**src/rtl/uart_pkg.sv**
```systemverilog
// Shared UART definitions: word width, RX FIFO depth
// and the FIFO pointer-width helper.
package uart_pkg;

  localparam int UART_DATA_BITS     = 8;
  localparam int UART_RX_FIFO_DEPTH = 16;

  // One extra MSB distinguishes full from empty.
  function automatic int ptr_width(input int depth);
    return $clog2(depth) + 1;
  endfunction

endpackage

```
**src/rtl/uart_fifo_ram.sv**
```systemverilog
// RX FIFO storage: DEPTH x DATA_BITS register array.
// Synchronous write port, asynchronous read port, no reset.
module uart_fifo_ram
  import uart_pkg::*;
#(
  parameter int DATA_BITS = UART_DATA_BITS,
  parameter int DEPTH     = UART_RX_FIFO_DEPTH
) (
  input  logic                     clk,
  input  logic                     we,
  input  logic [$clog2(DEPTH)-1:0] waddr,
  input  logic [DATA_BITS-1:0]     wdata,
  input  logic [$clog2(DEPTH)-1:0] raddr,
  output logic [DATA_BITS-1:0]     rdata
);

  logic [DATA_BITS-1:0] mem [DEPTH];

  // Write the addressed entry on the clock edge.
  always_ff @(posedge clk) begin
    if (we)
      mem[waddr] <= wdata;
  end

  assign rdata = mem[raddr];

endmodule

```
**src/rtl/uart_rx_fifo.sv**
```systemverilog
// FWFT receive buffer behind the UART receiver.
// Define UART_RX_FIFO_COUNT_EN to add the count port.
module uart_rx_fifo
  import uart_pkg::*;
#(
  parameter int DATA_BITS = UART_DATA_BITS,
  parameter int DEPTH     = UART_RX_FIFO_DEPTH
) (
  input  logic                       clk,
  input  logic                       reset,
  input  logic                       wr_en,
  input  logic [DATA_BITS-1:0]       wr_data,
  input  logic                       rd_en,
  output logic [DATA_BITS-1:0]       rd_data,
  output logic                       empty,
  output logic                       full,
  output logic                       overflow,
`ifdef UART_RX_FIFO_COUNT_EN
  input  logic                       ovf_clr,
  output logic [$clog2(DEPTH):0]     count
`else
  input  logic                       ovf_clr
`endif
);

  localparam int PW = ptr_width(DEPTH);
  localparam int AW = PW - 1;

  logic [PW-1:0]        wr_ptr;
  logic [PW-1:0]        rd_ptr;
  logic                 wr_acc;
  logic                 rd_acc;
  logic                 drop;
  logic [DATA_BITS-1:0] ram_q;

  assign empty  = (wr_ptr == rd_ptr);
  assign full   = (wr_ptr[AW-1:0] == rd_ptr[AW-1:0]) &&
                  (wr_ptr[AW] != rd_ptr[AW]);
  assign rd_acc = rd_en && !empty;
  assign wr_acc = wr_en && (!full || rd_en);
  assign drop   = wr_en && full && !rd_en;

  assign rd_data = empty ? '0 : ram_q;

  uart_fifo_ram #(
    .DATA_BITS(DATA_BITS),
    .DEPTH    (DEPTH)
  ) u_ram (
    .clk  (clk),
    .we   (wr_acc),
    .waddr(wr_ptr[AW-1:0]),
    .wdata(wr_data),
    .raddr(rd_ptr[AW-1:0]),
    .rdata(ram_q)
  );

  // Advance pointers on accepted writes and reads.
  always_ff @(posedge clk or negedge reset) begin
    if (!reset) begin
      wr_ptr <= '0;
      rd_ptr <= '0;
    end else begin
      if (wr_acc)
        wr_ptr <= wr_ptr + 1'b1;
      if (rd_acc)
        rd_ptr <= rd_ptr + 1'b1;
    end
  end

  // Sticky drop flag; a new drop beats a clear.
  always_ff @(posedge clk or negedge reset) begin
    if (!reset)
      overflow <= 1'b0;
    else if (drop)
      overflow <= 1'b1;
    else if (ovf_clr)
      overflow <= 1'b0;
  end

`ifdef UART_RX_FIFO_COUNT_EN
  // Registered occupancy tracking accepted traffic.
  always_ff @(posedge clk or negedge reset) begin
    if (!reset)
      count <= '0;
    else
      count <= count + PW'(wr_acc) - PW'(rd_acc);
  end
`endif

endmodule

```
**config.mk**
```make
export PLATFORM = ihp-sg13g2
export DESIGN_NAME = uart_rx_fifo
export DESIGN_NICKNAME = d
export VERILOG_FILES = /design/src/rtl/uart_pkg.sv /design/src/rtl/uart_fifo_ram.sv /design/src/rtl/uart_rx_fifo.sv
export SDC_FILE = /design/constraint.sdc
export NUM_CORES = 1
export LEC_CHECK = 0
export BUFFER_PORTS_ARGS = -buffer_cell sg13g2_buf_2
export CELL_PAD_IN_SITES_DETAIL_PLACEMENT = 0
export CELL_PAD_IN_SITES_GLOBAL_PLACEMENT = 1
export CORE_MARGIN = 22
export CORE_UTILIZATION = 58
export CTS_BUF_LIST = sg13g2_buf_4
export DETAILED_ROUTE_END_ITERATION = 8
export HOLD_SLACK_MARGIN = 0.15
export PLACE_DENSITY_LB_ADDON = 0.1
export SLEW_MARGIN = 0
export SYNTH_ARGS = -nofsm -noshare
export SYNTH_HDL_FRONTEND = slang
export SYNTH_SLANG_ARGS = --single-unit
export TNS_END_PERCENT = 20
```
**constraint.sdc**
```tcl
create_clock -name clk -period 3.54 [get_ports clk]
set_clock_uncertainty 0.2 [all_clocks]
set_input_delay 0.177 -clock clk [delete_from_list [all_inputs] [get_ports clk]]
set_output_delay 0.177 -clock clk [all_outputs]
set_load 0.1 [all_outputs]
```
==> results.toml, run 1 <==
[clocking]
cts-root-to-sink-buffers = 3
cts_buffers = 49
clock_sinks = 139
postCtsSetupRepairBufs = 0
cts_hold_buffers = 128
htreeDepth = 5
cts_tree = "done"
insertion_delay_of_the_later_clocked_pin_in_the_worst_skew_pair_ns = 0.38
ctsRootBufferMaster = "sg13g2_buf_4"
cts_resized = 0
clkTransAtPathRegs_ns = 0.04

[logic_synthesis]
ys_warn_count = 1
synth_area_per_cell_sq_um = 27.08
synth-main-ff-cell = "sg13g2_dfrbpq_1"
most_numerous_cell_types_in_the_synthesized_netlist = "sg13g2_dfrbpq_1 (139), sg13g2_mux2_1 (130), sg13g2_mux4_1 (33)"
yosysMostFrequentCell = "sg13g2_dfrbpq_1"
yosysTopAreaCellShare_pct = 56.77
ys_top_cells_by_area = "sg13g2_dfrbpq_1 (57%), sg13g2_mux2_1 (20%), sg13g2_mux4_1 (10%), sg13g2_buf_4 (2.4%), sg13g2_and4_1 (1.8%)"
post-synth-top-area-cell = "sg13g2_dfrbpq_1"
mappedNetlistArea_sq_mm = 0.01199
yosysUniqueCellTypes = 26
syn-instance-count = 443
synth.ff_latch_count = 139
synth_seq_area_share_pct = 56.77

[floorplanning]
tap-cell-count = 0
placementRows = 37
chipHeight_um = 187.8
die_width_um = 187.8
start_util_pct = 59.76
ioPinCount = 24
coreArea_sq_mm = 0.02007
die-area_sq_mm = 0.03527

[timing]
timing.final.ws_setup_ns = 1.009
slew_headroom_pct = 58.92
setup-tns-final_ns = 0
pins_over_their_fanout_limit = 1
worst_slew_pin_slew_ns = 1.030
hold_viol = 0
report.final.setup_viol = 0
grt_setup_unrepaired = "false"
fmax_mhz = 395.0
period_share_pct = 71.51
final_period_minus_worst_setup_slack_ns = 2.531
final_max_slew_viol_count = 0

[worst_setup_path]
critPathLaunch = "rd_ptr[0]"
critical_path.cell_chain = "buf_1 > buf_1 > mux4_1 > a22oi_1 > a21oi_1 > buf_2"
crit_path_max_delay_cell_type = "sg13g2_buf_1"
critical_path.top_delay_family = "buffers and inverters"
crit_path_start_kind = "register"
reg2reg_slack_ns = 1.21
timing.critical_path.to_type = "output port"
critPathBufInv = 3
critical_path_class = "register to output port"
worstPathRequired_ns = 3.16
slowest_delay_ns = 0.40
reg2reg_depth = 7
crit-reg2reg-capture = "u_ram.mem[0][7]"
path_max_fanout = 8
timing.rr.start = "rd_ptr[0]"
crit_arrival_ns = 2.15
critPathMostFrequentCell = "sg13g2_buf_1"

[cells_and_area]
multi_input_comb_area_sq_mm = 0.004594
postLayoutCoreUtil_pct = 78.98
n_antenna_cell = 0
final_layout_size_suffix_gt1_share_pct = 9.677
ff_latch_area_sq_mm = 0.006809
finish.net_count = 779
fill_cells = 729
flow.area_growth_from_synthesis_pct = 32.17
layoutNonFillerInstCount = 775

[route]
drt-initial-drc-count = 175
dr_vias = 4524
totalWireLength_um = 23100
drt_pass1_iterations = 4
avgViaCountPerCell = 5.837
avgRoutedWirePerCell_um = 29.81
route.antenna.remaining_nets = 0
residual_drc_count = 0

[global_routing]
grt_overflow = 0
first_global_vias = 4952
antenna_found_initial = 0
grt_start_max_net_pins = 17
gr-usage-all-layers_pct = 8.863
grt_pass1_wl_um = 35550

[pwr]
max-vdd-ir-drop_v = 0.003882
combinationalPowerShare_pct = 40.6
cell_internal_pwr_w = 0.005446
pwr-share-seq_pct = 46.6
swShare_pct = 26.03
netSwitchingPower_w = 0.001917
power.density_mw_per_mm2 = 464.5
power.clock.fraction_pct = 12.8
power.static_leakage_nw = 399.8

[placement]
gp_congestion = 0.4980
io_buffers = 23
dp_slack_ns = 1.415
dp_hpwl_um = 13930
dpl.cell_count = 576

[flow_run]
max_capacitance_violation_count = 0

[hold_path]
worstHoldStart = "u_ram.mem[11][1]"
hold-path-cell-count = 1
hold-path-endpoint = "u_ram.mem[11][1]"
hp-class = "register to register"

[status]
violations = "max-fanout violations"
run_status = "complete, but fails checks"
==> metrics by stage <==
stage / instance area, sq um / power (W) / hold slack (ns)
after floorplan: 12920 / 0.005232 / 0.05889
after global placement: 12810 / 0.005594 / 0.07975
after CTS: 15670 / 0.007267 / 0.1289
final: 15850 / 0.007364 / 0.1321
after global routing: 15850 / 0.007664 / 0.1507
after detailed placement: 12810 / 0.005637 / 0.07849
==> cell usage in the layout (no fill, tap or decap), types with 3 or more instances in the layout <==
master / n
sg13g2_xor2_1: 8
sg13g2_o21ai_1: 3
sg13g2_xnor2_1: 7
sg13g2_dlygate4sd3_1: 139
sg13g2_inv_1: 13
sg13g2_mux2_1: 130
sg13g2_dfrbpq_1: 139
sg13g2_nor2b_1: 8
sg13g2_and4_1: 15
sg13g2_a21oi_1: 7
sg13g2_tiehi: 128
sg13g2_nand4_1: 5
sg13g2_a22oi_1: 10
sg13g2_buf_4: 49
sg13g2_nor2_1: 5
sg13g2_buf_1: 36
sg13g2_and2_1: 5
sg13g2_buf_2: 23
sg13g2_mux4_1: 33
==> layer usage <==
metal / vias up / global-route usage [%] / wire (um) / part of all wire, %
Metal1: 2306 / - / - / -
Metal2: 2120 / 22.38 / 12140 / 53
Metal3: 98 / 13.87 / 10160 / 44
Metal4: 0 / 0.1757 / 796 / 3.4
Metal5: - / 0 / 0 / 0
==> layout make-up <==
class | instances | share of cell area [%]
Timing Repair Buffer | 198 | 17.28
Sequential cell | 139 | 42.95
Clock buffer | 49 | 4.486
Clock inverter | 11 | 0.3777
Tie cell | 128 | 5.859
Multi-Input combinational cell | 248 | 28.98
Inverter | 2 | 0.06867
==> sequential cells by signal, summed over array words and instances, names as in the netlist <==
name / cells
u_ram.mem: 128
rd_ptr: 5
overflow: 1
wr_ptr: 5
==> power groups by stage <==
stage	combinational [W]	clock [W]	sequential, W
floorplan	0.00189	0	0.00335
CTS	0.00291	0.000942	0.00342
detailed placement	0.00215	0	0.00349
global route	0.00315	0.00102	0.00349
finish	0.00299	0.000943	0.00343
global placement	0.00213	0	0.00346
==> cell families after synthesis <==
family,synth area share (%)
other,0.06051
flip-flops,56.77
AND/OR/NAND/NOR,4.553
multiplexers,30.15
XOR/XNOR,1.815
AO/OA/AOI/OAI,1.782
buffers and inverters,4.871
==> worst max path at each step <==
stage | to | cells after the start | slack [ns]
after global routing | rd_data[3] | 6 | 0.87
final | rd_data[1] | 6 | 1.01
after CTS | rd_data[3] | 6 | 1.00
after detailed placement | u_ram.mem[13][3] | 5 | 1.41
after floorplan | rd_data[0] | 5 | 1.43
after global placement | rd_data[2] | 6 | 1.41
(Power assumes the default switching activity.)
==> inputs of run 2 (changes only) <==
--- a/config.mk
+++ b/config.mk
@@ -9,7 +9,7 @@
 export CELL_PAD_IN_SITES_DETAIL_PLACEMENT = 0
 export CELL_PAD_IN_SITES_GLOBAL_PLACEMENT = 1
 export CORE_MARGIN = 22
-export CORE_UTILIZATION = 58
+export CORE_UTILIZATION = 49
 export CTS_BUF_LIST = sg13g2_buf_4
 export DETAILED_ROUTE_END_ITERATION = 8
 export HOLD_SLACK_MARGIN = 0.15
==> constraint.sdc (replaced) <==
create_clock -name clk -period 2.3 [get_ports clk]
set_clock_uncertainty 0.2 [all_clocks]
set_input_delay 0.115 -clock clk [delete_from_list [all_inputs] [get_ports clk]]
set_output_delay 0.115 -clock clk [all_outputs]
set_load 0.1 [all_outputs]
==> results.toml, run 2 (same netlist as run 1, synthesis figures left out) <==
[cells_and_area]
flow.area_growth_from_synthesis_pct = 35.59
finish.net_count = 790
top_regs = "u_ram.mem x128, rd_ptr x5, wr_ptr x5"
layout.cells.most_common = "sg13g2_dlygate4sd3_1"
largest_register_ffs = 128
fill_cells = 1111
most-common-layout-cells = "sg13g2_dlygate4sd3_1 (148), sg13g2_dfrbpq_1 (139), sg13g2_mux2_1 (130), sg13g2_tiehi (128), sg13g2_buf_4 (51)"
final_layout_size_suffix_gt1_share_pct = 10.81
max_flop_register = "u_ram.mem"
layoutNonFillerInstCount = 786
n_antenna_cell = 0

[status]
run_status = "complete, but fails checks"
violations = "max-fanout violations"

[worst_setup_path]
crit_path_start_kind = "register"
worstPathRequired_ns = 2.38
slowest_delay_ns = 0.38
critical_path_class = "register to register"
path_max_fanout = 7
crit_arrival_ns = 2.30
critPathLaunch = "rd_ptr[0]"
timing.critical_path.to_type = "register"
critical_path.cell_chain = "xor2_1 > nor4_2 > nand2_2 > buf_1 > and4_1 > buf_1 > mux2_1 > dlygate4sd3_1"
timing.rr.start = "rd_ptr[0]"
crit_path_max_delay_cell_type = "sg13g2_dlygate4sd3_1"
critPathMostFrequentCell = "sg13g2_buf_1"
critPathBufInv = 3
critical_path.top_delay_family = "buffers and inverters"

[route]
drt-initial-drc-count = 172
residual_drc_count = 0
drt_pass1_iterations = 4
avgRoutedWirePerCell_um = 29.98
dr_vias = 4529
avgViaCountPerCell = 5.762
route.antenna.remaining_nets = 0
totalWireLength_um = 23570

[timing]
timing.final.ws_setup_ns = 0.08217
final_period_minus_worst_setup_slack_ns = 2.218
final_max_slew_viol_count = 0
setup-tns-final_ns = 0
timing.hold.ws_ns = 0.1269
report.final.setup_viol = 0
period_share_pct = 96.43
slew_headroom_pct = 63.99
pins_over_their_fanout_limit = 1
worst_slew_pin_slew_ns = 0.9030
grt_setup_unrepaired = "true"
hold_viol = 0
fmax_mhz = 450.9

[pwr]
p_total_w = 0.01181
cell_internal_pwr_w = 0.008794
power.static_leakage_nw = 626.9
power.clock.fraction_pct = 12.3
pwr-share-seq_pct = 44.5
netSwitchingPower_w = 0.003012
swShare_pct = 25.51
combinationalPowerShare_pct = 43.2
power.density_mw_per_mm2 = 726.0
max-vdd-ir-drop_v = 0.01177

[floorplanning]
tap-cell-count = 0
placementRows = 41
coreArea_sq_mm = 0.02418
ioPinCount = 24
chipHeight_um = 200.5
die-area_sq_mm = 0.04018
start_util_pct = 49.61
die_width_um = 200.5

[global_routing]
grt_overflow = 0
grt_pass1_wl_um = 35320
gr-usage-all-layers_pct = 8.012
first_global_vias = 4957
grt_start_max_net_pins = 17
antenna_found_initial = 0

[clocking]
htreeDepth = 5
clkTransAtPathRegs_ns = 0.04
insertion_delay_of_the_later_clocked_pin_in_the_worst_skew_pair_ns = 0.40
ctsRootBufferMaster = "sg13g2_buf_4"
cts-root-to-sink-buffers = 3
cts_tree = "done"
clock_sinks = 139
cts_buffers = 49

[placement]
dp_slack_ns = 0.2350
io_buffers = 23
gp_congestion = 0.4827
dp_hpwl_um = 14080
dpl.cell_count = 578

[flow_run]
max_capacitance_violation_count = 0

[hold_path]
worstHoldStart = "u_ram.mem[8][5]"
hp-class = "register to register"
## run 2: cell count changes in the layout (fill, tap and decap cells not counted), sizes merged
cell and change:
buf +2, dlygate4sd3 +9
## run 2: final timing paths
path,depth (start not counted),endpoint,slack [ns]
max,8,u_ram.mem[15][5],0.08
min,1,u_ram.mem[8][5],0.13
max reg2reg,8,u_ram.mem[15][5],0.08
min reg2reg,1,u_ram.mem[8][5],0.13
max in group asynchronous,3,rd_ptr[0],1.36
min in group asynchronous,3,wr_ptr[3],0.29
## run 2: what timing repair did
action / 4_1_cts / 5_1_grt
resized for setup: 5 / 7
hold buffers: 128 / 20
hold endpoints to repair: 150 / 20
cloned: 0 / 0
setup buffers: 0 / 0
pin swaps: 0 / 0
setup endpoints to repair: 7 / 7
## run 2: cell type report
cell class                 count  area [sq um]  share of cell area (%)
sequential                   139          6809                   41.87
clock buffer                  49         711.2                   4.373
inverter                       2         12.70                 0.07809
multi-input combinational    248          4600                   28.28
timing repair buffer         209          3143                   19.32
tie                          128         929.0                   5.712
clock inverter                11         59.88                  0.3681
## run 2: power by group through the flow
stage / sequential [W] / clock, W / combinational, W
2_1_floorplan: 0.00515 / 0 / 0.00290
5_1_grt: 0.00534 / 0.00159 / 0.00538
4_1_cts: 0.00524 / 0.00146 / 0.00489
3_3_place_gp: 0.00531 / 0 / 0.00379
6_report: 0.00525 / 0.00145 / 0.00510
3_5_place_dp: 0.00534 / 0 / 0.00379
## run 2: per-stage QoR
stage,cell area [sq um],utilization (%)
3_5_place_dp,13050,53.96
6_report,16260,67.27
5_1_grt,16260,67.27
2_1_floorplan,12920,-
3_3_place_gp,13050,53.96
4_1_cts,15920,65.83
## run 2: metal layers
metal	track usage (%)	share of wire, %	wire length [um]	vias up
Metal5	0	0	0	-
Metal4	0	2.2	527	0
Metal3	12.64	44	10440	68
Metal2	20.29	53	12600	2135
Metal1	-	-	-	2326
==> inputs of run 3 (changes only) <==
--- a/config.mk
+++ b/config.mk
@@ -5,13 +5,13 @@
 export SDC_FILE = /design/constraint.sdc
 export NUM_CORES = 1
 export LEC_CHECK = 0
-export BUFFER_PORTS_ARGS = -buffer_cell sg13g2_buf_2
 export CELL_PAD_IN_SITES_DETAIL_PLACEMENT = 0
 export CELL_PAD_IN_SITES_GLOBAL_PLACEMENT = 1
 export CORE_MARGIN = 22
-export CORE_UTILIZATION = 49
+export CORE_UTILIZATION = 50
 export CTS_BUF_LIST = sg13g2_buf_4
 export DETAILED_ROUTE_END_ITERATION = 8
+export DONT_BUFFER_PORTS = 1
 export HOLD_SLACK_MARGIN = 0.15
 export PLACE_DENSITY_LB_ADDON = 0.1
 export SLEW_MARGIN = 0
==> results.toml, run 3 (same netlist as run 1, synthesis figures left out) <==
[timing]
grt_setup_unrepaired = "true"
final_max_slew_viol_count = 0
slew_headroom_pct = 68.83
period_share_pct = 95.72
final_period_minus_worst_setup_slack_ns = 2.201
timing.final.ws_setup_ns = 0.09853
pins_over_their_fanout_limit = 1
hold_viol = 0
worst_slew_pin_slew_ns = 0.7815
fmax_mhz = 454.2
report.final.setup_viol = 0

[cells_and_area]
postLayoutCoreUtil_pct = 68.06
layout.cells.most_common = "sg13g2_dlygate4sd3_1"
final_layout_size_suffix_gt1_share_pct = 9.468
flow.area_growth_from_synthesis_pct = 32.60
top_regs = "u_ram.mem x128, rd_ptr x5, wr_ptr x5"
finish.instance_area_sq_mm = 0.01591
layoutNonFillerInstCount = 771
max_flop_register = "u_ram.mem"
n_antenna_cell = 0
finish.net_count = 775
largest_register_ffs = 128
most-common-layout-cells = "sg13g2_dlygate4sd3_1 (145), sg13g2_dfrbpq_1 (138), sg13g2_mux2_1 (130), sg13g2_tiehi (128), sg13g2_buf_4 (54)"
fill_cells = 1051

[worst_setup_path]
crit_path_start_kind = "register"
path_max_fanout = 8
crit_arrival_ns = 2.28
worstPathRequired_ns = 2.38
timing.critical_path.to_type = "register"
critical_path_class = "register to register"
reg2reg_depth = 6

[clocking]
clkTransAtPathRegs_ns = 0.04
ctsRootBufferMaster = "sg13g2_buf_4"
cts_tree = "done"
insertion_delay_of_the_later_clocked_pin_in_the_worst_skew_pair_ns = 0.39
htreeDepth = 5
cts-root-to-sink-buffers = 3
postCtsSetupRepairBufs = 0
cts_buffers = 49
clock_sinks = 139

[hold_path]
hold-path-cell-count = 1
hp-class = "register to register"

[global_routing]
antenna_found_initial = 0
grt_start_max_net_pins = 22
grt_overflow = 0
grt_pass1_wl_um = 34790
first_global_vias = 4863
gr-usage-all-layers_pct = 7.888

[pwr]
power.static_leakage_nw = 590.9
swShare_pct = 25.93
p_total_w = 0.01142
max-vdd-ir-drop_v = 0.005111
combinationalPowerShare_pct = 41.0
power.density_mw_per_mm2 = 718.3
cell_internal_pwr_w = 0.008461
pwr-share-seq_pct = 46.3
power.clock.fraction_pct = 12.7
netSwitchingPower_w = 0.002962

[placement]
dp_hpwl_um = 13930
gp_congestion = 0.4769
dp_slack_ns = 0.3144
dpl.cell_count = 545
post_dp_cell_area_sq_mm = 0.01260
io_buffers = 0

[route]
residual_drc_count = 0
wl_metal3_um = 10520
avgViaCountPerCell = 5.787
drt-initial-drc-count = 204
route.metal4.wl_um = 345
totalWireLength_um = 23240
drt_pass1_iterations = 4
metal2_length_um = 12370
avgRoutedWirePerCell_um = 30.14
dr_vias = 4462
route.antenna.remaining_nets = 0

[floorplanning]
die_width_um = 198.9
tap-cell-count = 0
chipHeight_um = 198.9
placementRows = 40
ioPinCount = 24
die-area_sq_mm = 0.03956
start_util_pct = 51.33
coreArea_sq_mm = 0.02337

[status]
run_status = "complete, but fails checks"
violations = "max-fanout violations"

[flow_run]
max_capacitance_violation_count = 0
-- run 3: cell count changes in the layout (fill, tap and decap cells not counted), sizes merged --
cell,delta
buf,-12
dlygate4sd3,-3
-- run 3: per-layer routing --
| metal | track usage [%] | share of wire (%) |
|---|---|---|
| Metal5 | 0 | 0 |
| Metal4 | 0.09044 | 1.5 |
| Metal3 | 12.77 | 45 |
| Metal2 | 19.43 | 53 |
-- run 3: through the flow --
stage / hold WS [ns] / TNS [ns]
2_1_floorplan: -0.003112 / 0
3_3_place_gp: 0.003066 / 0
3_5_place_dp: 0.01329 / 0
4_1_cts: 0.09240 / 0
5_1_grt: 0.1507 / -0.02791
6_report: 0.1247 / 0
-- run 3: final cells by class --
class / count / area (sq um) / area share [%]
Tie cell: 128 / 929.0 / 5.841
Inverter: 2 / 12.70 / 0.07985
Multi-Input combinational cell: 248 / 4598 / 28.91
Timing Repair Buffer: 194 / 2783 / 17.50
Sequential cell: 139 / 6811 / 42.82
Clock inverter: 11 / 59.88 / 0.3765
Clock buffer: 49 / 711.2 / 4.472
-- run 3: repair_timing --
item,CTS,global route
gates cloned,0,0
hold buffers,122,23
pin swaps,0,0
gates resized for setup,1,7
hold endpoints to repair,150,24
endpoints found under the setup margin,1,6
-- run 3: critical path: stages (launching register included) --
cell and delay (ns):
sg13g2_dfrbpq_1 0.29, sg13g2_xor2_1 0.17, sg13g2_nor4_2 0.07, sg13g2_nand2_2 0.08
sg13g2_nand4_1 0.64, sg13g2_mux2_1 0.26, sg13g2_dlygate4sd3_1 0.38
-- run 3: final timing paths --
kind	startpoint	to	slack, ns
max in group asynchronous	reset	wr_ptr[1]	1.15
min in group asynchronous	reset	wr_ptr[2]	0.43
worst min-delay path	u_ram.mem[5][7]	u_ram.mem[5][7]	0.12
worst min register to register	u_ram.mem[5][7]	u_ram.mem[5][7]	0.12
worst max register to register	rd_ptr[2]	u_ram.mem[13][6]	0.1
worst max-delay path	rd_ptr[2]	u_ram.mem[13][6]	0.1
-- run 3: power groups by stage --
stage | clock [W] | sequential (W) | combinational, W
2_1_floorplan | 0 | 0.00515 | 0.00290
3_3_place_gp | 0 | 0.00537 | 0.00331
3_5_place_dp | 0 | 0.00539 | 0.00335
4_1_cts | 0.00145 | 0.00529 | 0.00449
5_1_grt | 0.00157 | 0.00539 | 0.00494
6_report | 0.00145 | 0.00529 | 0.00468
